This design was run with modified .lib files in place of the original ASAP7 PDK's. Gate delays, capacitances and power were changed (see the excerpt below), so these are not the results of the original ASAP7. The PDK's .lef, .gds and wire RC files are unchanged.

[config.mk]
export PLATFORM = asap7
export DESIGN_NAME = speed_ctrl_fsm
export DESIGN_NICKNAME = d
export VERILOG_FILES = /design/src/rtl/speed_ctrl_pkg.sv /design/src/rtl/edge_sync.sv /design/src/rtl/speed_ctrl_fsm.sv
export SDC_FILE = /design/constraint.sdc
export NUM_CORES = 1
export LEC_CHECK = 0
export ABC_CLOCK_PERIOD_IN_PS = 480
export BUFFER_PORTS_ARGS = -buffer_cell BUFx2_ASAP7_75t_R
export CAP_MARGIN = 25
export CORE_MARGIN = 1
export CORE_UTILIZATION = 50
export CORNER = TC
export DETAILED_ROUTE_END_ITERATION = 16
export GPL_ROUTABILITY_DRIVEN = 0
export PLACE_DENSITY = 0.74
export SYNTH_ARGS = -nofsm -noshare
export SYNTH_HDL_FRONTEND = slang
export SYNTH_SLANG_ARGS = --single-unit
export TC_NLDM_LIB_FILES = /design/modified/asap7sc7p5t_AO_RVT_TT_nldm_211120.lib /design/modified/asap7sc7p5t_INVBUF_RVT_TT_nldm_220122.lib /design/modified/asap7sc7p5t_OA_RVT_TT_nldm_211120.lib /design/modified/asap7sc7p5t_SIMPLE_RVT_TT_nldm_211120.lib /design/modified/asap7sc7p5t_SEQ_RVT_TT_nldm_220123.lib
[constraint.sdc]
# times in ps, capacitances in fF
create_clock -name clk -period 480 [get_ports clk]
set_input_delay 24 -clock clk [delete_from_list [all_inputs] [get_ports clk]]
set_output_delay 24 -clock clk [all_outputs]
set_load 0.5 [all_outputs]
[src/rtl/speed_ctrl_pkg.sv]
// Shared constants for the speed-measurement controller: state codes,
// ms counter width and the clock-to-millisecond prescale helper.
package speed_ctrl_pkg;

  localparam int MS_CNT_W = 16;

  localparam logic [2:0] IDLE   = 3'd0;
  localparam logic [2:0] ARM    = 3'd1;
  localparam logic [2:0] COUNT  = 3'd2;
  localparam logic [2:0] CALC   = 3'd3;
  localparam logic [2:0] WAIT   = 3'd4;
  localparam logic [2:0] DECIDE = 3'd5;
  localparam logic [2:0] OPEN   = 3'd6;

  // Clocks per millisecond: MS_PRESCALE = SYS_FREQ/1000.
  function automatic int ms_prescale(input int sys_freq);
    return sys_freq / 1000;
  endfunction

endpackage

[src/rtl/edge_sync.sv]
// Two-flop synchronizer followed by a registered rising-edge detector.
// The rise pulse appears three clocks after the raw input goes high.
module edge_sync (
  input  logic clk,
  input  logic reset_n,
  input  logic din,
  output logic rise
);

  logic sync1;
  logic sync2;
  logic prev;

  always_ff @(posedge clk or negedge reset_n) begin
    if (!reset_n) begin
      sync1 <= 1'b0;
      sync2 <= 1'b0;
      prev  <= 1'b0;
      rise  <= 1'b0;
    end else begin
      sync1 <= din;
      sync2 <= sync1;
      prev  <= sync2;
      rise  <= sync2 & ~prev;
    end
  end

endmodule

[src/rtl/speed_ctrl_fsm.sv]
// Sequencing FSM for the speed datapath and barrier; all outputs registered.
// Optional saturating violation counter is built when VIOLATION_CNT_EN is defined.
module speed_ctrl_fsm
  import speed_ctrl_pkg::*;
#(
  parameter int WIDTH_SPEED = 14,
  parameter int SYS_FREQ    = 50000000,
  parameter int SPEED_LIMIT = 60,
  parameter int TIMEOUT_MS  = 5000,
  parameter int HOLD_MS     = 3000
) (
  input  logic                   clk,
  input  logic                   reset_n,
  input  logic                   sensor1,
  input  logic                   sensor2,
  input  logic [WIDTH_SPEED-1:0] speed,
  input  logic                   done,
  output logic                   init,
  output logic                   count,
  output logic                   cal,
  output logic                   up,
  output logic                   down,
  output logic                   en,
  output logic                   dis,
  output logic                   overspeed,
  output logic                   timeout,
  output logic                   busy,
  output logic [7:0]             violation_cnt
);

  localparam int MS_PRESCALE = ms_prescale(SYS_FREQ);
  localparam int PRE_W = (MS_PRESCALE > 1) ? $clog2(MS_PRESCALE) : 1;
  localparam logic [PRE_W-1:0] PRE_LAST = PRE_W'(MS_PRESCALE - 1);

  logic                   s1_rise;
  logic                   s2_rise;
  logic [2:0]             state_reg;
  logic [2:0]             state_next;
  logic [PRE_W-1:0]       pre_reg;
  logic [MS_CNT_W-1:0]    ms_reg;
  logic [WIDTH_SPEED-1:0] speed_reg;
  logic init_next, count_next, cal_next, up_next, down_next;
  logic en_next, dis_next, overspeed_next, timeout_next, busy_next;

  edge_sync u_sync_s1 (.clk(clk), .reset_n(reset_n), .din(sensor1), .rise(s1_rise));
  edge_sync u_sync_s2 (.clk(clk), .reset_n(reset_n), .din(sensor2), .rise(s2_rise));

  // Outputs are decoded from the transition and registered alongside the state.
  always_comb begin
    state_next     = state_reg;
    init_next      = 1'b0;
    cal_next       = 1'b0;
    up_next        = 1'b0;
    down_next      = 1'b0;
    en_next        = 1'b0;
    dis_next       = 1'b0;
    overspeed_next = 1'b0;
    timeout_next   = 1'b0;
    case (state_reg)
      IDLE: if (s1_rise) begin
        state_next = ARM;
        init_next  = 1'b1;
      end
      ARM: state_next = COUNT;
      COUNT: begin
        if (s2_rise) begin
          state_next = CALC;
          cal_next   = 1'b1;
        end else if (ms_reg == MS_CNT_W'(TIMEOUT_MS)) begin
          state_next   = IDLE;
          timeout_next = 1'b1;
          init_next    = 1'b1;
        end
      end
      CALC: state_next = WAIT;
      WAIT: if (done) state_next = DECIDE;
      DECIDE: begin
        if (speed_reg > WIDTH_SPEED'(SPEED_LIMIT)) begin
          state_next     = IDLE;
          overspeed_next = 1'b1;
          dis_next       = 1'b1;
        end else begin
          state_next = OPEN;
          en_next    = 1'b1;
          up_next    = 1'b1;
        end
      end
      OPEN: if (ms_reg == MS_CNT_W'(HOLD_MS)) begin
        state_next = IDLE;
        dis_next   = 1'b1;
        down_next  = 1'b1;
      end
      default: state_next = IDLE;
    endcase
    count_next = (state_next == COUNT);
    busy_next  = (state_next != IDLE);
  end

  always_ff @(posedge clk or negedge reset_n) begin
    if (!reset_n) begin
      state_reg <= IDLE;
      init      <= 1'b0;
      count     <= 1'b0;
      cal       <= 1'b0;
      up        <= 1'b0;
      down      <= 1'b0;
      en        <= 1'b0;
      dis       <= 1'b0;
      overspeed <= 1'b0;
      timeout   <= 1'b0;
      busy      <= 1'b0;
    end else begin
      state_reg <= state_next;
      init      <= init_next;
      count     <= count_next;
      cal       <= cal_next;
      up        <= up_next;
      down      <= down_next;
      en        <= en_next;
      dis       <= dis_next;
      overspeed <= overspeed_next;
      timeout   <= timeout_next;
      busy      <= busy_next;
    end
  end

  // Millisecond timebase restarts from zero on every state entry.
  always_ff @(posedge clk or negedge reset_n) begin
    if (!reset_n) begin
      pre_reg <= '0;
      ms_reg  <= '0;
    end else if (state_next != state_reg) begin
      pre_reg <= '0;
      ms_reg  <= '0;
    end else if (pre_reg == PRE_LAST) begin
      pre_reg <= '0;
      ms_reg  <= ms_reg + 1'b1;
    end else begin
      pre_reg <= pre_reg + 1'b1;
    end
  end

  always_ff @(posedge clk or negedge reset_n) begin
    if (!reset_n) begin
      speed_reg <= '0;
    end else if (state_reg == WAIT && done) begin
      speed_reg <= speed;
    end
  end

`ifdef VIOLATION_CNT_EN
  logic [7:0] viol_reg;

  always_ff @(posedge clk or negedge reset_n) begin
    if (!reset_n) begin
      viol_reg <= 8'd0;
    end else if (overspeed_next && viol_reg != 8'hFF) begin
      viol_reg <= viol_reg + 8'd1;
    end
  end

  assign violation_cnt = viol_reg;
`else
  assign violation_cnt = 8'd0;
`endif

endmodule

[asap7_excerpts/config.mk]
# Excerpt of asap7/config.mk
# The design's config.mk overrides what is set with ?=.
export DONT_USE_CELLS          = *x1p*_ASAP7* *xp*_ASAP7*
export DONT_USE_CELLS          += SDF* ICG*
export PLACE_DENSITY ?= 0.60
export MIN_ROUTING_LAYER       ?= M2
export MIN_CLK_ROUTING_LAYER   ?= M4
export MAX_ROUTING_LAYER       ?= M7
[asap7_excerpts/tech.lef]
# Excerpt of asap7/lef/asap7_tech_1x_201209.lef
LAYER M1
  TYPE ROUTING ;
  DIRECTION VERTICAL ;
  PITCH 0.036 ;
  WIDTH 0.018 ;
END M1
LAYER M2
  TYPE ROUTING ;
  DIRECTION HORIZONTAL ;
  WIDTH 0.018 ;
  PITCH 0.045 0.036 ;
END M2
LAYER M3
  TYPE ROUTING ;
  DIRECTION VERTICAL ;
  PITCH 0.036 ;
  WIDTH 0.018 ;
END M3
LAYER M4
  TYPE ROUTING ;
  DIRECTION HORIZONTAL ;
  PITCH 0.048 ;
  WIDTH 0.024 ;
END M4
LAYER M5
  TYPE ROUTING ;
  DIRECTION VERTICAL ;
  PITCH 0.048 ;
  WIDTH 0.024 ;
END M5
LAYER M6
  TYPE ROUTING ;
  DIRECTION HORIZONTAL ;
  PITCH 0.064 ;
  WIDTH 0.032 ;
END M6
LAYER M7
  TYPE ROUTING ;
  DIRECTION VERTICAL ;
  PITCH 0.064 ;
  WIDTH 0.032 ;
  TYPE ROUTING ;
  DIRECTION VERTICAL ;
END M7
# Excerpt of asap7/lef/asap7sc7p5t_28_R_1x_220121a.lef
SITE asap7sc7p5t
  CLASS CORE ;
  SIZE 0.054 BY 0.270 ;
END asap7sc7p5t
[asap7_excerpts/setRC.tcl]
# Excerpt of asap7/setRC.tcl
# kohm/um and fF/um, for estimates until the routed wires are extracted.
set_layer_rc -layer M2 -resistance 4.62311E-02 -capacitance 1.84542E-01
set_layer_rc -layer M3 -resistance 3.63251E-02 -capacitance 1.53955E-01
set_layer_rc -layer M4 -resistance 2.03083E-02 -capacitance 1.89434E-01
set_layer_rc -layer M5 -resistance 1.93005E-02 -capacitance 1.71593E-01
set_layer_rc -layer M6 -resistance 1.18619E-02 -capacitance 1.76146E-01
set_layer_rc -layer M7 -resistance 1.25311E-02 -capacitance 1.47030E-01
set_wire_rc -signal -resistance 3.23151E-02 -capacitance 1.73323E-01
set_wire_rc -clock -resistance 5.13971E-02 -capacitance 1.44549E-01
[asap7_excerpts/modified/cells.lib]
/* modified .lib (not the original values) */
/* Excerpt of the modified library that the flow read. It holds, for a selection of cell families,
   the type with the most instances after synthesis of run 1. Some cells of the worst setup path
   after synthesis of run 1 are included. Delay tables are given for some arcs of that path, cut to
   the rows and columns near its slews and loads. Of an arc's conditions, only those that set its
   delay on the path are kept. The other tables are samples, cut to their first index points. All
   files have the units and conditions of the first. Other cells, attributes and tables are omitted.
   */
/* /design/modified/asap7sc7p5t_AO_RVT_TT_nldm_211120.lib (modified) */
library (asap7sc7p5t_AO_RVT_TT_nldm_211120) {
  delay_model : table_lookup;
  capacitive_load_unit (1,ff);
  leakage_power_unit : "1pW";
  time_unit : "1ps";
  voltage_unit : "1V";
  nom_voltage : 0.7;
  lu_table_template (delay_template_7x7_x1) {
    variable_1 : input_net_transition;
    variable_2 : total_output_net_capacitance;
  }
  cell (AO21x1_ASAP7_75t_R) {
    area : 0.08748;
    leakage_power () {
      value : 97.0664;
    }
    pin (Y) {
      direction : output;
      function : "(A1 * A2) + (B)";
      timing () {
        related_pin : "A1";
        timing_sense : positive_unate;
        timing_type : combinational;
        cell_rise (delay_template_7x7_x1) {
          index_1 ("5, 10");
          index_2 ("0.72, 1.44, 2.88");
          values ( \
            "17.8382, 21.3394, 27.7014", \
            "19.0235, 22.523, 28.8792" \
          );
        }
      }
    }
    pin (A1) {
      direction : input;
      capacitance : 0.539344;
    }
    pin (A2) {
      direction : input;
      capacitance : 0.552919;
    }
    pin (B) {
      direction : input;
      capacitance : 0.553615;
    }
  }
}
/* /design/modified/asap7sc7p5t_INVBUF_RVT_TT_nldm_220122.lib (modified) */
library (asap7sc7p5t_INVBUF_RVT_TT_nldm_211120) {
  lu_table_template (delay_template_7x7_x1) {
    variable_1 : input_net_transition;
    variable_2 : total_output_net_capacitance;
  }
  power_lut_template (power_template_7x7_x1) {
    variable_1 : input_transition_time;
    variable_2 : total_output_net_capacitance;
  }
  cell (BUFx2_ASAP7_75t_R) {
    area : 0.0729;
    leakage_power () {
      value : 57.2989;
    }
    pin (Y) {
      direction : output;
      function : "A";
      timing () {
        related_pin : "A";
        timing_sense : positive_unate;
        timing_type : combinational;
        cell_rise (delay_template_7x7_x1) {
          index_1 ("5, 10");
          index_2 ("1.44, 2.88, 5.76");
          values ( \
            "15.5966, 18.6502, 24.1528", \
            "17.2338, 20.2232, 25.8266" \
          );
        }
      }
      internal_power () {
        related_pin : "A";
        rise_power (power_template_7x7_x1) {
          index_1 ("5, 10");
          index_2 ("1.44, 2.88, 5.76");
          values ( \
            "0.290234, 0.304114, 0.316647", \
            "0.284147, 0.296874, 0.311068" \
          );
        }
      }
    }
    pin (A) {
      direction : input;
      capacitance : 0.470166;
    }
  }
  cell (INVx1_ASAP7_75t_R) {
    area : 0.04374;
    leakage_power () {
      value : 30.6953;
    }
    pin (Y) {
      direction : output;
      function : "!A";
      timing () {
        related_pin : "A";
        timing_sense : negative_unate;
        timing_type : combinational;
        cell_rise (delay_template_7x7_x1) {
          index_1 ("5, 10, 20");
          index_2 ("0.72, 1.44");
          values ( \
            "7.87415, 11.219", \
            "9.91727, 13.2421", \
            "13.2162, 17.4062" \
          );
        }
      }
    }
    pin (A) {
      direction : input;
      capacitance : 0.607529;
    }
  }
}
/* /design/modified/asap7sc7p5t_OA_RVT_TT_nldm_211120.lib (modified) */
library (asap7sc7p5t_OA_RVT_TT_nldm_211120) {
  lu_table_template (delay_template_7x7_x1) {
    variable_1 : input_net_transition;
    variable_2 : total_output_net_capacitance;
  }
  cell (OA21x2_ASAP7_75t_R) {
    area : 0.10206;
    leakage_power () {
      value : 88.911;
    }
    pin (Y) {
      direction : output;
      function : "(A1 * B) + (A2 * B)";
      timing () {
        related_pin : "A1";
        timing_sense : positive_unate;
        timing_type : combinational;
        cell_rise (delay_template_7x7_x1) {
          index_1 ("5, 10");
          index_2 ("1.44, 2.88");
          values ( \
            "34.0765, 40.0346", \
            "36.5336, 42.4876" \
          );
        }
      }
    }
    pin (A1) {
      direction : input;
      capacitance : 0.682261;
    }
    pin (A2) {
      direction : input;
      capacitance : 0.719416;
    }
    pin (B) {
      direction : input;
      capacitance : 0.704364;
    }
  }
}
/* /design/modified/asap7sc7p5t_SIMPLE_RVT_TT_nldm_211120.lib (modified) */
library (asap7sc7p5t_SIMPLE_RVT_TT_nldm_211120) {
  lu_table_template (delay_template_7x7_x1) {
    variable_1 : input_net_transition;
    variable_2 : total_output_net_capacitance;
  }
  power_lut_template (power_template_7x7_x1) {
    variable_1 : input_transition_time;
    variable_2 : total_output_net_capacitance;
  }
  cell (AND2x4_ASAP7_75t_R) {
    area : 0.1458;
    pin (Y) {
      direction : output;
      function : "(A * B)";
      timing () {
        related_pin : "B";
        timing_sense : positive_unate;
        timing_type : combinational;
        cell_rise (delay_template_7x7_x1) {
          index_1 ("10, 20, 40");
          index_2 ("2.88, 5.76, 11.52");
          values ( \
            "34.5059, 40.6281, 51.3693", \
            "39.9748, 46.0814, 56.8209", \
            "48.3461, 54.6056, 65.5173" \
          );
        }
      }
    }
    pin (A) {
      direction : input;
      capacitance : 1.01259;
    }
    pin (B) {
      direction : input;
      capacitance : 0.976553;
    }
  }
  cell (AND3x1_ASAP7_75t_R) {
    area : 0.08748;
    leakage_power () {
      value : 40.304;
    }
    pin (Y) {
      direction : output;
      function : "(A * B * C)";
    }
    pin (A) {
      direction : input;
      capacitance : 0.583857;
    }
    pin (B) {
      direction : input;
      capacitance : 0.547485;
    }
    pin (C) {
      direction : input;
      capacitance : 0.546767;
    }
  }
  cell (NAND2x1_ASAP7_75t_R) {
    area : 0.08748;
    leakage_power () {
      value : 73.9008;
    }
    pin (Y) {
      direction : output;
      function : "(!A) + (!B)";
      timing () {
        related_pin : "A";
        timing_sense : negative_unate;
        timing_type : combinational;
        cell_rise (delay_template_7x7_x1) {
          index_1 ("5, 10, 20");
          index_2 ("0.72, 1.44, 2.88");
          values ( \
            "10.9997, 14.1418, 20.2702", \
            "12.818, 16.0632, 22.1712", \
            "16.6957, 19.8798, 26.0634" \
          );
        }
      }
      internal_power () {
        related_pin : "B";
        rise_power (power_template_7x7_x1) {
          index_1 ("5, 10, 20");
          index_2 ("0.72, 1.44");
          values ( \
            "0.292781, 0.304428", \
            "0.281263, 0.290388", \
            "0.269869, 0.276812" \
          );
        }
      }
    }
    pin (A) {
      direction : input;
      capacitance : 1.21793;
    }
    pin (B) {
      direction : input;
      capacitance : 1.21811;
    }
  }
  cell (NOR2x1_ASAP7_75t_R) {
    area : 0.08748;
    leakage_power () {
      value : 36.1076;
    }
    pin (Y) {
      direction : output;
      function : "(!A * !B)";
      timing () {
        related_pin : "A";
        timing_sense : negative_unate;
        timing_type : combinational;
        cell_rise (delay_template_7x7_x1) {
          index_1 ("5, 10, 20");
          index_2 ("0.72, 1.44");
          values ( \
            "11.2054, 14.5927", \
            "13.0207, 16.4348", \
            "15.903, 19.702" \
          );
        }
      }
    }
    pin (A) {
      direction : input;
      capacitance : 1.26171;
    }
    pin (B) {
      direction : input;
      capacitance : 1.28165;
    }
  }
  cell (OR3x1_ASAP7_75t_R) {
    area : 0.08748;
    leakage_power () {
      value : 41.4903;
    }
    pin (Y) {
      direction : output;
      function : "(A) + (B) + (C)";
      timing () {
        related_pin : "C";
        timing_sense : positive_unate;
        timing_type : combinational;
        cell_fall (delay_template_7x7_x1) {
          index_1 ("20, 40, 80, 160");
          index_2 ("0.72, 1.44, 2.88");
          values ( \
            "42.6926, 47.6134, 55.7315", \
            "47.745, 52.7143, 60.8886", \
            "54.9795, 60.1599, 68.618", \
            "65.6875, 71.226, 80.1513" \
          );
        }
      }
    }
    pin (A) {
      direction : input;
      capacitance : 0.680235;
    }
    pin (B) {
      direction : input;
      capacitance : 0.636021;
    }
    pin (C) {
      direction : input;
      capacitance : 0.63635;
    }
  }
  cell (OR4x1_ASAP7_75t_R) {
    area : 0.10206;
    pin (Y) {
      direction : output;
      function : "(A) + (B) + (C) + (D)";
      timing () {
        related_pin : "D";
        timing_sense : positive_unate;
        timing_type : combinational;
        cell_fall (delay_template_7x7_x1) {
          index_1 ("40, 80, 160");
          index_2 ("2.88, 5.76");
          values ( \
            "73.4213, 88.5487", \
            "80.6609, 96.0355", \
            "90.8562, 106.685" \
          );
        }
      }
    }
    pin (A) {
      direction : input;
      capacitance : 0.685601;
    }
    pin (B) {
      direction : input;
      capacitance : 0.634633;
    }
    pin (C) {
      direction : input;
      capacitance : 0.629944;
    }
    pin (D) {
      direction : input;
      capacitance : 0.652317;
    }
  }
  cell (OR4x2_ASAP7_75t_R) {
    area : 0.11664;
    pin (Y) {
      direction : output;
      function : "(A) + (B) + (C) + (D)";
      timing () {
        related_pin : "D";
        timing_sense : positive_unate;
        timing_type : combinational;
        cell_fall (delay_template_7x7_x1) {
          index_1 ("40, 80");
          index_2 ("1.44, 2.88, 5.76");
          values ( \
            "70.8409, 77.2995, 87.4363", \
            "78.5014, 85.0822, 95.392" \
          );
        }
      }
    }
    pin (A) {
      direction : input;
      capacitance : 0.68339;
    }
    pin (B) {
      direction : input;
      capacitance : 0.634314;
    }
    pin (C) {
      direction : input;
      capacitance : 0.630573;
    }
    pin (D) {
      direction : input;
      capacitance : 0.650599;
    }
  }
  cell (OR5x1_ASAP7_75t_R) {
    area : 0.11664;
    pin (Y) {
      direction : output;
      function : "(A) + (B) + (C) + (D) + (E)";
      timing () {
        related_pin : "D";
        timing_sense : positive_unate;
        timing_type : combinational;
        cell_fall (delay_template_7x7_x1) {
          index_1 ("20, 40, 80, 160");
          index_2 ("2.88, 5.76");
          values ( \
            "81.7226, 97.968", \
            "86.5739, 102.821", \
            "94.4437, 110.873", \
            "105.714, 122.572" \
          );
        }
      }
    }
    pin (A) {
      direction : input;
      capacitance : 0.59416;
    }
    pin (B) {
      direction : input;
      capacitance : 0.540117;
    }
    pin (C) {
      direction : input;
      capacitance : 0.538207;
    }
    pin (D) {
      direction : input;
      capacitance : 0.538931;
    }
    pin (E) {
      direction : input;
      capacitance : 0.581836;
    }
  }
  cell (TIEHIx1_ASAP7_75t_R) {
    area : 0.04374;
    leakage_power () {
      value : 0.491026;
    }
    pin (H) {
      direction : output;
      function : "1";
    }
  }
  cell (XNOR2x2_ASAP7_75t_R) {
    area : 0.16038;
    leakage_power () {
      value : 108.807;
    }
    pin (Y) {
      direction : output;
      function : "(A * B) + (!A * !B)";
    }
    pin (A) {
      direction : input;
      capacitance : 1.04074;
    }
    pin (B) {
      direction : input;
      capacitance : 1.00617;
    }
  }
  cell (XOR2x2_ASAP7_75t_R) {
    area : 0.16038;
    pin (Y) {
      direction : output;
      function : "(A * !B) + (!A * B)";
      timing () {
        related_pin : "B";
        timing_sense : negative_unate;
        timing_type : combinational;
        when : "A";
        cell_rise (delay_template_7x7_x1) {
          index_1 ("10, 20, 40");
          index_2 ("1.44, 2.88");
          values ( \
            "56.8963, 63.1887", \
            "62.6474, 68.939", \
            "72.4021, 78.8029" \
          );
        }
      }
    }
    pin (A) {
      direction : input;
      capacitance : 0.985296;
    }
    pin (B) {
      direction : input;
      capacitance : 1.04007;
    }
  }
}
/* /design/modified/asap7sc7p5t_SEQ_RVT_TT_nldm_220123.lib (modified) */
library (asap7sc7p5t_SEQ_RVT_TT_nldm_220123) {
  lu_table_template (delay_template_7x7) {
    variable_1 : input_net_transition;
    variable_2 : total_output_net_capacitance;
  }
  power_lut_template (passive_power_template_7x1) {
    variable_1 : input_transition_time;
  }
  cell (DFFASRHQNx1_ASAP7_75t_R) {
    area : 0.37908;
    leakage_power () {
      value : 233.73;
    }
    pin (QN) {
      direction : output;
      function : "IQN";
      timing () {
        related_pin : "CLK";
        timing_sense : non_unate;
        timing_type : rising_edge;
        cell_fall (delay_template_7x7) {
          index_1 ("5, 10, 20");
          index_2 ("2.88, 5.76");
          values ( \
            "69.2326, 83.0647", \
            "71.0138, 84.8457", \
            "74.4754, 88.3098" \
          );
        }
      }
    }
    pin (CLK) {
      direction : input;
      capacitance : 0.388835;
      internal_power () {
        when : "(!D * !RESETN * !SETN * !QN)";
        rise_power (passive_power_template_7x1) {
          index_1 ("5, 10");
          values ( \
            "0.542038, 0.536139" \
          );
        }
      }
    }
    pin (D) {
      direction : input;
      capacitance : 0.47181;
    }
    pin (RESETN) {
      direction : input;
      capacitance : 0.621424;
    }
    pin (SETN) {
      direction : input;
      capacitance : 0.906738;
    }
    ff (IQN,IQNN) {
      clear : "!SETN";
      clocked_on : "CLK";
      next_state : "!D";
      preset : "!RESETN";
    }
  }
}
# results with the modified .lib
**Use of the excerpt's cells after synthesis of run 1**

Instances and area:

| cell | count | area of all instances (um^2) |
|---|---|---|
| DFFASRHQNx1 | 66 | 25.019 |
| INVx1 | 35 | 1.531 |
| BUFx2 | 28 | 2.041 |
| NAND2x1 | 25 | 2.187 |
| AND3x1 | 22 | 1.925 |
| OR3x1 | 14 | 1.225 |
| NOR2x1 | 12 | 1.050 |
| AO21x1 | 11 | 0.962 |
| OR5x1 | 10 | 1.166 |
| OR4x1 | 10 | 1.021 |
| XNOR2x2 | 9 | 1.443 |
| OA21x2 | 7 | 0.714 |
| XOR2x2 | 4 | 0.642 |
| AND2x4 | 1 | 0.146 |
| OR4x2 | 1 | 0.117 |
| TIEHIx1 | 1 | 0.044 |
| types not in the excerpt (12) | 54 | 5.599 |
| all cells | 310 | 46.831 |

**Cell delays on the worst setup path before layout of run 1**

No wires, ideal clock.

- Path type: register to register
- Launch clock arrival: 0.0 ps

Arc by arc:

| cell | pins | transitions | input transition (ps) | output load (fF) | arc delay (ps) | output arrival (ps) |
|---|---|---|---|---|---|---|
| DFFASRHQNx1 | CLK to QN | rise to fall | 0.0 | 3.96 | 72.6 | 72.6 |
| OR4x2 | D to Y | fall to fall | 46.3 | 5.54 | 87.9 | 160.5 |
| OR5x1 | D to Y | fall to fall | 43.7 | 3.69 | 91.9 | 252.4 |
| OR4x1 | D to Y | fall to fall | 50.5 | 3.39 | 78.0 | 330.4 |
| OR3x1 | C to Y | fall to fall | 44.3 | 1.03 | 50.7 | 381.1 |
| XOR2x2 | B to Y | fall to rise | 20.2 | 0.98 | 60.7 | 441.9 |
| AND2x4 | B to Y | rise to rise | 18.2 | 0.47 | 33.9 | 475.8 |

- Arrival time: 475.8 ps
- Data required time: 458.1 ps
- Slack: -17.7 ps

# results with the modified .lib
==> results.md, run 1 <==
| Stage | Result | Reported |
|:---|:---|:---|
| run status | Result of the run | finished, final reports clean |
| sta | Share of the cycle needed by the critical path after routing | 96.5% |
| sta | Unrepaired setup endpoints after global routing | no |
| logic synthesis | Number of synthesis warnings | 1 |
| place | Total placed instance area | 54.2 um2 |
| place | Post-detail-place hpwl | 556 um |
| final layout | Layout Cell Area excl Fill | 57.9 um2 |
| sta | Top achievable clock speed | 2.16 GHz |
| critical path | Arrival time at the worst endpoint | 498 ps |
| route | Total length of routed wires | 775 um |
| power and ir drop | Switching Share | 22.9% |
| grt | Aggregate global-route resource usage | 7.33% |
| logic synthesis | Synthesized-area fraction occupied by xor and xnor cells | 4.45% |
| floorplan | Number of top-level pins | 37 |
| floorplan | Area of the die | 136 um2 |
| power and ir drop | Net switching power figure | 150 uW |
| critical path | Critical path capture point type | flip-flop |
| clock network | Clock Sink Count | 66 |
| power and ir drop | Comb power frac | 29.9% |
| logic synthesis | Dominant combinational cell family by area after synthesis | simple AND/OR/NAND/NOR gates |
| grt | Aggregate global routing overflow | 0 |
| critical path | Crit path kind | flip-flop to flip-flop |
| critical path | Delay of the slowest critical-path stage | 85 ps |
| sta | Period minus WS final | 463 ps |
| route | Per-cell routed wire length | 1.48 um |
| place | Buffers added on ports | 28 |
| logic synthesis | Adder-cell share of the synthesized area | 0% |
| sta | Final Max Tran Viols | 0 |
| power and ir drop | Maximum ir drop on the vdd rail | 5.39 mV |
| clock network | Deepest level of the CTS H-tree | 3 |
| clock network | Clk root buf | BUFx2 |
| logic synthesis | Commonest register cell after synthesis | DFFASRHQNx1 |
| place | Pre-CTS worst setup slack | 23.8 ps |
| clock network | Clock insertion delay at the later pin of the skew report | 54 ps |
| logic synthesis | Flops & latches, synth | 66 |
| sta | Clk_skew | 5.38 ps |
| logic synthesis | Area fraction in and, or, nand and nor cells after synthesis | 26.9% |
| sta | Final Hold Fails | 0 |
| sta | Max-Slew Margin vs Limit | 26.9% |
| route | Total number of vias | 3103 |
| logic synthesis | Synthesized netlist cell count | 310 |
| sta | Number of setup violations in the final report | 0 |
| grt | Largest net degree at the start of global routing | 67 |
| final layout | Layout overhead on the synthesized area | 23.6% |
| power and ir drop | Internal power summed over all cells | 507 uW |
| power and ir drop | Static leakage power | 22.9 nW |
| route | Vias per std cell | 5.94 |
| clock network | Total clock buffers created by CTS | 9 |
| power and ir drop | Areal power density over the cells | 11300 nW/um2 |
| sta | Tightest Pin Transition | 234 ps |
| critical path | Most used cell along the critical path | OR4x1 |
| final layout | Number of filler instances in the final layout | 441 |
| clock network | CTS tree | done |
| grt | First-pass GRT wire length | 1.29 mm |
| clock network | Count of instances resized after the clock tree is built | 0 |
| route | Final ANT Viol Nets | 0 |
| critical path | Maximum fanout count along the critical path | 5 |
| final layout | Antenna fix cells | 0 |
| final layout | Layout net count | 466 |
| job | Number of max-capacitance violations reported | 0 |
| floorplan | Die Y | 11.7 um |
| clock network | Clk slew on worst S/H paths | 29 ps |
| hold path | Classification of the worst-slack hold path | input port to async pin |
| floorplan | Placeable core region | 90.8 um2 |
| power and ir drop | Fraction of power consumed by sequential logic | 50.7% |
| logic synthesis | Synth cell types | 28 |
| sta | Final TNS setup | 0 ps |
| critical path | Worst Setup Start Kind | flip-flop |
| floorplan | Number of placement rows | 35 |
| power and ir drop | Clock power share | 19.3% |
| logic synthesis | Share of synthesized registers carrying an async set or reset | 100% |
| critical path | CP delay by family, top | simple AND/OR/NAND/NOR gates |
| critical path | Highest-delay cell along the critical path | OR5x1 |
| route | Detailed Route Iter0 Violations | 37 |
| critical path | Buffers & Inverters on Critical Path | 1 |
| sta | Final critical-path setup slack | 17.0 ps |
| critical path | Critical path, cell by cell | OR3x1 > OR4x1 > OR5x1 > BUFx3 > OR4x1 > XNOR2x2 > AND2x2 |
| logic synthesis | Part of the Yosys area used for sequential elements | 53.4% |
| floorplan | Initial cell density of the core | 51.6% |
| grt | Number of global-route vias before repair | 2962 |
| clock network | Deepest clock path buffer count | 2 |
| route | Number of search-and-repair iterations in the first detailed-routing pass | 3 |
| route | Detailed-route DRC error count | 0 |
| final layout | Proportion of layout cells with a drive suffix above 1 | 33.8% |
| logic synthesis | Synthesized-area fraction occupied by ao, oa, aoi and oai cells | 7.38% |
| logic synthesis | Syn Area/Cell | 0.151 um2 |
| critical path | Worst Path Required | 515 ps |
| logic synthesis | Post-synth design cell area | 46.8 um2 |
| floorplan | Die W | 11.7 um |
==> logic make-up (layout without fill, tap and decap cells) <==
| kind of cell | Yosys count | after routing |
|---|---|---|
| AO/OA/AOI/OAI | 32 | 32 |
| XOR/XNOR | 13 | 13 |
| buffers and inverters | 63 | 133 |
| flip-flops | 66 | 66 |
| other | 2 | 74 |
| AND/OR/NAND/NOR | 134 | 134 |
==> layout by cell type (no fill, tap or decap) <==
cell         netlist  final
BUFx2             28     67
DFFASRHQNx1       66     66
TIEHIx1            1     66
INVx1             35     35
NAND2x1           25     25
BUFx3              0     23
AND3x1            22     22
AND2x2            20     20
OR3x1             14     14
NOR2x1            12     12
AO21x1            11     11
OR4x1             10     10
OR5x1             10     10
XNOR2x2            9      9
AND4x1             8      8
TIELOx1            1      8
OA21x2             7      7
OR2x2              7      7
OAI21x1            6      6
OA211x2            5      5
XOR2x2             4      4
NAND3x1            2      2
INVx4              0      2
INVx3              0      2
AND5x1             1      1
AO221x1            1      1
AO31x2             1      1
AOI21x1            1      1
OR4x2              1      1
NOR3x1             1      1
AND2x4             1      1
BUFx16f            0      1
INVx2              0      1
BUFx8              0      1
BUFx6f             0      1
==> path summary, 6_finish.rpt <==
path	start	endpoint	slack [ps]	depth (start not counted)
min reg2reg	u_sync_s1.sync1	u_sync_s1.sync2	48	1
max reg2reg	pre_reg[6]	ms_reg[3]	17	7
max in group asynchronous	reset_n	pre_reg[12]	420	1
min in group clk	sensor1	u_sync_s1.sync1	11	4
min	reset_n	count	3	1
max	pre_reg[6]	ms_reg[3]	17	7
==> synth_stat cells (2+ instances only) <==
cell / n / area, um2
OR3x1: 14 / 1.22
OAI21x1: 6 / 0.700
OR2x2: 7 / 0.612
NOR2x1: 12 / 1.05
OR5x1: 10 / 1.17
OA211x2: 5 / 0.583
AND3x1: 22 / 1.92
AO21x1: 11 / 0.962
AND2x2: 20 / 1.75
OR4x1: 10 / 1.02
NAND3x1: 2 / 0.321
NAND2x1: 25 / 2.19
DFFASRHQNx1: 66 / 25.0
XNOR2x2: 9 / 1.44
AND4x1: 8 / 0.816
INVx1: 35 / 1.53
OA21x2: 7 / 0.714
XOR2x2: 4 / 0.642
BUFx2: 28 / 2.04
==> per-stage QoR <==
step           util, %  total power, mW  hold WS [ps]  std cells
3_5_place_dp      59.6            0.531          27.6        476
2_1_floorplan        -            0.494          2.20        382
3_3_place_gp      59.6            0.529          27.6        476
5_1_grt           63.7            0.674          7.07        522
4_1_cts           63.4            0.657        0.0457        518
6_report          63.7            0.657          2.71        522
==> timing repair <==
item                                   4_1_cts  5_1_grt
endpoints found under the hold margin       13        4
setup buffers                                0        0
hold buffers                                26        4
==> area by class of cell <==
cell class	instances	area (um2)	area share [%]
multi-input cells	179	18.2	31.4
well taps	70	2.04	3.53
repair buffers	82	6.39	11.0
flip-flops and latches	66	25.0	43.2
inverters	35	1.53	2.64
clock inverters	5	0.379	0.655
clock buffers	11	1.15	1.99
tie cells	74	3.24	5.59
==> power by group through the flow <==
stage          combinational (mW)  clock, mW  sequential, mW
4_1_cts                     0.196      0.128           0.333
3_3_place_gp                0.188          0           0.341
6_report                    0.197      0.127           0.333
5_1_grt                     0.206      0.133           0.335
3_5_place_dp                0.190          0           0.341
2_1_floorplan               0.154          0           0.340
==> routing by layer <==
| metal | routed length, um | track usage [%] | vias to the layer above |
|---|---|---|---|
| M1 | - | - | 1218 |
| M7 | 0 | 0 | - |
| M3 | 388 | 15.1 | 145 |
| M6 | 0 | 0 | 0 |
| M5 | 34 | 2.57 | 0 |
| M2 | 296 | 16.3 | 1711 |
| M4 | 56 | 1.92 | 29 |
No activity file was read; power rests on OpenSTA's default activity.
==> run 2: changes to the inputs <==
PLACE_DENSITY = 0.79   (was 0.74)
# results with the modified .lib
==> run 2 against run 1 <==
Effect of this change:
- global-route usage about the same
- die area unchanged
- via count increased by 0.45%
- highest routed layer unchanged
- critical endpoint is now pre_reg[15]
==> results.md, run 2 (synthesis results as in run 1) <==
| Stage | Result | Reported | vs previous |
|:---|:---|:---|:---|
| grt | First-pass GRT wire length | 1.30 mm | +0.23% |
| power and ir drop | Net switching power figure | 150 uW | -0.25% |
| final layout | Most common cell after layout, fill and taps aside | BUFx2 |  |
| final layout | Antenna fix cells | 0 | unchanged |
| power and ir drop | Fraction of power consumed by sequential logic | 49.3% | -1.4 points |
| floorplan | Die Y | 11.7 um | unchanged |
| floorplan | Placeable core region | 90.8 um2 | unchanged |
| grt | M3 track demand over resource in global routing | 14.8% | -0.34 points |
| power and ir drop | Internal power summed over all cells | 526 uW | +3.7% |
| sta | Number of setup violations in the final report | 0 | unchanged |
| floorplan | Initial cell density of the core | 51.6% | unchanged |
| final layout | Layout overhead on the synthesized area | 23.5% |  |
| sta | Final Max Tran Viols | 0 | unchanged |
| hold path | Classification of the worst-slack hold path | input port to async pin |  |
| job | Number of max-capacitance violations reported | 0 | unchanged |
| place | Post-detail-place hpwl | 533 um | -4.1% |
| power and ir drop | Clock power share | 22.2% | +2.9 points |
| power and ir drop | Maximum ir drop on the vdd rail | 5.57 mV | +3.2% |
| power and ir drop | Switching Share | 22.2% | -0.69 points |
| clock network | Clk root buf | BUFx2 |  |
| route | Total length of routed wires | 759 um | -2.1% |
| sta | Tightest Pin Transition | 232 ps | -1.38 ps |
| critical path | Critical path capture point type | flip-flop |  |
| sta | Max-Slew Margin vs Limit | 27.4% | +0.43 points |
| critical path | Critical path, cell by cell | OR4x2 > OR5x1 > OR4x1 > OR3x1 > XOR2x2 > AND2x4 |  |
| grt | Grt M4 use | 1.80% | -0.12 points |
| final layout | Number of filler instances in the final layout | 435 | -1.4% |
| sta | Period minus WS final | 466 ps | +3.23 ps |
| critical path | Depth of the worst register-to-register path | 6 | -1 |
| grt | M2 demand-to-capacity share in global routing | 16.6% | +0.31 points |
| critical path | Highest-delay cell along the critical path | OR4x2 |  |
| clock network | Clock Sink Count | 66 | unchanged |
| clock network | Clock insertion delay at the later pin of the skew report | 55 ps | about the same |
| critical path | Crit path kind | flip-flop to flip-flop |  |
| sta | Unrepaired setup endpoints after global routing | no |  |
| route | Final ANT Viol Nets | 0 | unchanged |
| route | Detailed Route Iter0 Violations | 107 | +190% |
| final layout | Area of combinational cells with multiple inputs | 18.2 um2 | unchanged |
| power and ir drop | Static leakage power | 22.8 nW | -0.59% |
| power and ir drop | Areal power density over the cells | 11700 nW/um2 | +3.0% |
| sta | Final TNS setup | 0 ps | unchanged |
| floorplan | Die W | 11.7 um | unchanged |
| clock network | Post-CTS Hold Buffers | 30 | +15% |
| grt | Gr busiest metal | M2 |  |
| route | Per-cell routed wire length | 1.46 um | -1.5% |
| sta | Top achievable clock speed | 2.14 GHz | -0.69% |
| final layout | Leading cell types in the layout, fill and taps excluded | BUFx2, DFFASRHQNx1, TIEHIx1 |  |
| clock network | Deepest level of the CTS H-tree | 3 | unchanged |
| sta | Clk_skew | 6.41 ps | +1.03 ps |
| route | Vias per std cell | 6.01 | +1.0% |
| clock network | CTS tree | done |  |
| grt | Aggregate global routing overflow | 0 | unchanged |
| final layout | Sequential standard cell area | 25.0 um2 | unchanged |
| run status | Result of the run | finished, final reports clean |  |
| floorplan | Number of placement rows | 35 | unchanged |
| final layout | Post-layout instance count excluding filler cells | 519 | -0.57% |
| critical path | Worst reg2reg path endpoint | pre_reg[15] |  |
| floorplan | Area of the die | 136 um2 | unchanged |
| route | Number of search-and-repair iterations in the first detailed-routing pass | 4 | +1 |
| final layout | Layout net count | 463 | -0.64% |
| critical path | Delay of the slowest critical-path stage | 85 ps | about the same |
| place | Cell count after placement | 473 | -0.63% |
| clock network | Deepest clock path buffer count | 2 | unchanged |
| clock network | Total clock buffers created by CTS | 9 | unchanged |
| place | Buffers added on ports | 28 | unchanged |
| grt | Number of global-route vias before repair | 2941 | -0.71% |
| critical path | FF-to-FF Start | pre_reg[2] |  |
| sta | Hold slack | 4.35 ps | +1.64 ps |
| critical path | Worst Setup Start Kind | flip-flop |  |
| grt | Largest net degree at the start of global routing | 67 | unchanged |
| route | Detailed-route DRC error count | 0 | unchanged |
| route | Total number of vias | 3117 | +0.45% |
| floorplan | Number of top-level pins | 37 | unchanged |
| clock network | Post-CTS Repair Setup Buffers | 0 | unchanged |
| final layout | Final core utilization | 63.7% | -0.080 points |
| grt | Aggregate global-route resource usage | 7.36% | +0.029 points |
| clock network | Count of instances resized after the clock tree is built | 0 | unchanged |
| critical path | Flop-to-flop setup slack | 14 ps | -3 ps |
| power and ir drop | Comb power frac | 28.4% | -1.5 points |
| final layout | Proportion of layout cells with a drive suffix above 1 | 33.4% | -0.44 points |
| critical path | Arrival time at the worst endpoint | 503 ps | +5 ps |
| critical path | Worst Path Required | 517 ps | about the same |
| clock network | Clk slew on worst S/H paths | 30 ps | about the same |
| sta | Share of the cycle needed by the critical path after routing | 97.1% | +0.67 points |
| power and ir drop | Final Power | 675 uW | +2.8% |
| sta | Final Hold Fails | 0 | unchanged |
| critical path | Maximum fanout count along the critical path | 6 | +1 |
run 2: metrics by stage:
step / cell area, um2 / setup WS [ps]
4_1_cts: 57.8 / 17.3
3_3_place_gp: 53.9 / 33.8
2_1_floorplan: 50.0 / -15.5
3_5_place_dp: 53.9 / 22.9
6_report: 57.8 / 13.8
5_1_grt: 57.8 / 9.02
run 2: layout make-up:
type                    instances  area share (%)
clock inverters                 4           0.530
repair buffers                 79            10.5
tie cells                      74            5.60
inverters                      35            2.65
flip-flops and latches         66            43.3
clock buffers                  12            2.55
well taps                      70            3.53
multi-input cells             179            31.4
run 2: power groups by stage:
stage	registers (mW)	clock network (mW)	logic, mW
3_5_place_dp	0.341	0	0.185
5_1_grt	0.335	0.156	0.202
6_report	0.333	0.150	0.192
2_1_floorplan	0.340	0	0.154
4_1_cts	0.333	0.151	0.192
3_3_place_gp	0.341	0	0.184
run 2: critical path, delay by kind of cell, from the launching register on:
family / cells / cell delay, ps
AND/OR/NAND/NOR: 5 / 307
flip-flops: 1 / 80
XOR/XNOR: 1 / 60
run 2: routing by layer:
layer	wire length [um]	vias up
M7	0	-
M6	0	0
M1	-	1212
M2	278	1717
M3	387	159
M5	29	0
M4	65	29
run 2: worst max-delay path by stage:
stage / start / end / slack, ps / cells past startpoint
after floorplan: pre_reg[1] / pre_reg[15] / -16 / 6
after global placement: pre_reg[2] / pre_reg[15] / 34 / 6
after detailed placement: pre_reg[2] / pre_reg[15] / 23 / 6
after CTS: pre_reg[2] / pre_reg[15] / 17 / 6
after global routing: pre_reg[2] / pre_reg[15] / 9 / 6
final: pre_reg[2] / pre_reg[15] / 14 / 6
==> run 3: changes to the inputs <==
ABC_AREA = 1   (was default)
PLACE_DENSITY = 0.78   (was 0.79)
# results with the modified .lib
==> run 3 against run 2 <==
Effect of this change:
- die area rose by 15%
- hold slack improved by 2.4 ps
- highest routed layer unchanged
- clock skew fell by 0.85 ps
- synthesized cell count rose by 30%
- critical path type unchanged
- synthesized area rose by 18%
- largest power group unchanged
- sequential share of layout area fell by 4.5 points
==> results.md, run 3 <==
| Stage | Result | Reported | vs previous |
|:---|:---|:---|:---|
| sta | Max-Slew Margin vs Limit | 29.4% | +2.0 points |
| clock network | Deepest level of the CTS H-tree | 3 | unchanged |
| final layout | Layout overhead on the synthesized area | 16.8% |  |
| final layout | Antenna fix cells | 0 | unchanged |
| floorplan | Die W | 12.5 um | +7.1% |
| logic synthesis | Synth cell types | 33 | +18% |
| route | Top routing layer in use | M5 |  |
| power and ir drop | Comb power frac | 34.7% | +6.3 points |
| power and ir drop | Internal power summed over all cells | 510 uW | -3.0% |
| power and ir drop | Fraction of power consumed by sequential logic | 45.8% | -3.5 points |
| floorplan | Area of the die | 156 um2 | +15% |
| grt | Number of global-route vias before repair | 3286 | +12% |
| logic synthesis | Yosys top cell area share | 45.3% | -8.1 points |
| floorplan | Number of placement rows | 38 | +8.6% |
| critical path | Worst Path Required | 515 ps | -2 ps |
| logic synthesis | Commonest register cell after synthesis | DFFASRHQNx1 |  |
| sta | Hold slack | 6.71 ps | +2.37 ps |
| job | Number of max-capacitance violations reported | 0 | unchanged |
| route | Total number of vias | 3390 | +8.8% |
| route | Number of search-and-repair iterations in the first detailed-routing pass | 2 | -2 |
| power and ir drop | Net switching power figure | 229 uW | +53% |
| logic synthesis | Post-synth design cell area | 55.2 um2 | +18% |
| final layout | Most common cell after layout, fill and taps aside | INVx1 |  |
| final layout | Proportion of layout cells with a drive suffix above 1 | 23.6% | -9.8 points |
| final layout | Leading cell types in the layout, fill and taps excluded | INVx1, NOR2x1, DFFASRHQNx1, TIEHIx1, BUFx2 |  |
| critical path | Critical path capture point type | flip-flop |  |
| logic synthesis | Cell type with the largest total area after synthesis | DFFASRHQNx1 |  |
| logic synthesis | Synthesized netlist cell count | 403 | +30% |
| final layout | Sequential standard cell area | 25.0 um2 | unchanged |
| logic synthesis | Syn Area/Cell | 0.137 um2 | -9.3% |
| final layout | Area of combinational cells with multiple inputs | 24.5 um2 | +35% |
| route | Per-cell routed wire length | 1.35 um | -7.5% |
| power and ir drop | Maximum ir drop on the vdd rail | 5.89 mV | +5.7% |
| grt | Aggregate global routing overflow | 0 | unchanged |
| floorplan | Placeable core region | 107 um2 | +18% |
| clock network | Deepest clock path buffer count | 2 | unchanged |
| sta | Unrepaired setup endpoints after global routing | no |  |
| place | Cell count after placement | 559 | +18% |
| logic synthesis | Flops & latches, synth | 66 | unchanged |
| clock network | Clock Sink Count | 66 | unchanged |
| power and ir drop | Static leakage power | 25.7 nW | +13% |
| clock network | Clock insertion delay at the later pin of the skew report | 56 ps | about the same |
| critical path | Highest-delay cell along the critical path | DFFASRHQNx1 |  |
| sta | Clk_skew | 5.56 ps | -0.846 ps |
| clock network | Clk root buf | BUFx2 |  |
| hold path | Classification of the worst-slack hold path | input port to async pin |  |
| route | Total length of routed wires | 813 um | +7.1% |
| route | Detailed Route Iter0 Violations | 42 | -61% |
| critical path | Critical path, cell by cell | NOR2x1 > NAND2x2 > NOR2x1 > INVx1 > NOR3x1 > INVx3 > NOR2x1 > XOR2x2 > NOR2x1 |  |
| final layout | Number of filler instances in the final layout | 532 | +22% |
| critical path | Arrival time at the worst endpoint | 457 ps | -46 ps |
| floorplan | Die Y | 12.5 um | +7.1% |
| grt | Aggregate global-route resource usage | 6.87% | -0.49 points |
| route | Final ANT Viol Nets | 0 | unchanged |
| sta | Period minus WS final | 422 ps | -44.2 ps |
| final layout | Post-layout instance count excluding filler cells | 601 | +16% |
| sta | Final TNS setup | 0 ps | unchanged |
| sta | Final critical-path setup slack | 58.0 ps | +44.2 ps |
| route | Routed length on M4 | 65 um | unchanged |
| power and ir drop | Switching Share | 31.0% | +8.8 points |
| sta | Share of the cycle needed by the critical path after routing | 87.9% | -9.2 points |
| place | Post-detail-place hpwl | 604 um | +13% |
| critical path | Crit path kind | flip-flop to flip-flop |  |
| power and ir drop | Areal power density over the cells | 11500 nW/um2 | -1.9% |
| sta | Final Max Tran Viols | 0 | unchanged |
| logic synthesis | Dominant cells by area after synthesis | DFFASRHQNx1, NOR2x1, NAND2x1 |  |
| place | Buffers added on ports | 28 | unchanged |
| clock network | CTS tree | done |  |
| sta | Top achievable clock speed | 2.37 GHz | +10% |
| critical path | Delay of the slowest critical-path stage | 79 ps | -6 ps |
| run status | Result of the run | finished, final reports clean |  |
| critical path | Worst Setup Start Kind | flip-flop |  |
| grt | Largest net degree at the start of global routing | 67 | unchanged |
| floorplan | Initial cell density of the core | 51.4% | -0.17 points |
| sta | Number of setup violations in the final report | 0 | unchanged |
| power and ir drop | Final Power | 739 uW | +9.4% |
| clock network | Post-CTS Repair Setup Buffers | 0 | unchanged |
| critical path | Maximum fanout count along the critical path | 6 | unchanged |
| logic synthesis | Part of the Yosys area used for sequential elements | 45.3% | -8.1 points |
| power and ir drop | Clock power share | 19.5% | -2.7 points |
| place | Pre-CTS worst setup slack | 60.3 ps | +37.4 ps |
| route | Wire length on M3 | 424 um | +9.6% |
| critical path | Most used cell along the critical path | NOR2x1 |  |
| clock network | Total clock buffers created by CTS | 9 | unchanged |
| final layout | Layout net count | 539 | +16% |
| logic synthesis | Number of synthesis warnings | 1 | unchanged |
| grt | First-pass GRT wire length | 1.38 mm | +6.6% |
| route | WL M2 | 295 um | +6.1% |
| clock network | Clk slew on worst S/H paths | 31 ps | about the same |
| route | Detailed-route DRC error count | 0 | unchanged |
| logic synthesis | Commonest cells post-synth | INVx1, NOR2x1, DFFASRHQNx1 |  |
| sta | Final Hold Fails | 0 | unchanged |
| logic synthesis | Share of synthesized registers carrying an async set or reset | 100% | unchanged |
| sta | Tightest Pin Transition | 226 ps | -6.38 ps |
| floorplan | Number of top-level pins | 37 | unchanged |
| route | Vias per std cell | 5.64 | -6.1% |
| logic synthesis | Most common cell in the synthesized netlist | INVx1 |  |
-- run 3: changes by cell type after synthesis, moves of 10 or more --
| cell | change |
|---|---|
| AOI21x1 | +11 |
| NAND2x1 | +22 |
| INVx1 | +37 |
| OR5x1 | -10 |
| AND3x1 | -14 |
| NOR2x2 | +12 |
| AO21x1 | +14 |
| NOR2x1 | +55 |
| AND2x2 | -13 |
-- run 3: cell families after synthesis --
| family | count (synthesis) | synth area share [%] |
|---|---|---|
| simple gates | 175 | 32.0 |
| xor+xnor | 15 | 4.36 |
| buf+inv | 101 | 10.1 |
| other cells | 2 | 0.158 |
| flops | 66 | 45.3 |
| compound gates | 44 | 8.05 |
-- run 3: path summary, 6_finish.rpt --
check                           startpoint               to  slack, ps  cells past startpoint
setup / recovery                pre_reg[0]       ms_reg[14]         58                      9
hold reg to reg            u_sync_s2.sync1  u_sync_s2.sync2         47                      1
setup reg to reg                pre_reg[0]       ms_reg[14]         58                      9
hold / removal                     reset_n     speed_reg[7]          7                      1
max in group asynchronous          reset_n        ms_reg[2]        426                      1
min in group clk                  speed[2]     speed_reg[2]          7                      3
-- run 3: power by group through the flow --
stage / clock [mW] / combinational, mW / sequential, mW
floorplan: 0 / 0.254 / 0.339
global placement: 0 / 0.249 / 0.346
detailed placement: 0 / 0.252 / 0.347
CTS: 0.145 / 0.257 / 0.339
global route: 0.150 / 0.267 / 0.340
finish: 0.144 / 0.256 / 0.339
-- run 3: timing repair --
item / 4_1_cts / 5_1_grt
endpoints found under the hold margin: 12 / 0
hold buffers: 26 / 0
resized for setup: 0 / 0
-- run 3: routing by layer --
metal | up-vias | GRT usage (%)
M7 | - | 0
M6 | 0 | 0
M5 | 0 | 2.18
M4 | 31 | 2.40
M3 | 155 | 14.6
M2 | 1847 | 14.4
M1 | 1357 | -
-- run 3: metrics by stage --
stage	util (%)	cell area (um2)
after global routing	60.0	64.5
final	60.0	64.5
after floorplan	-	58.4
after global placement	56.6	60.9
after CTS	60.0	64.5
after detailed placement	56.6	60.9
-- run 3: layout make-up --
cell class                      instances  area share, %
Clock buffer                           11           2.01
Clock inverter                          5          0.656
Inverter                               77           5.42
Multi-Input combinational cell        234           38.0
Sequential cell                        66           38.8
Tap cell                               76           3.44
Tie cell                               74           5.02
Timing Repair Buffer                   58           6.65
-- run 3: critical path, delay by kind of cell, from the launching register on --
family	cells	cell delay [ps]
and+or+nand+nor	6	196
DFF	1	79
buffers and inverters	2	66
xor gates and xnor gates	1	57
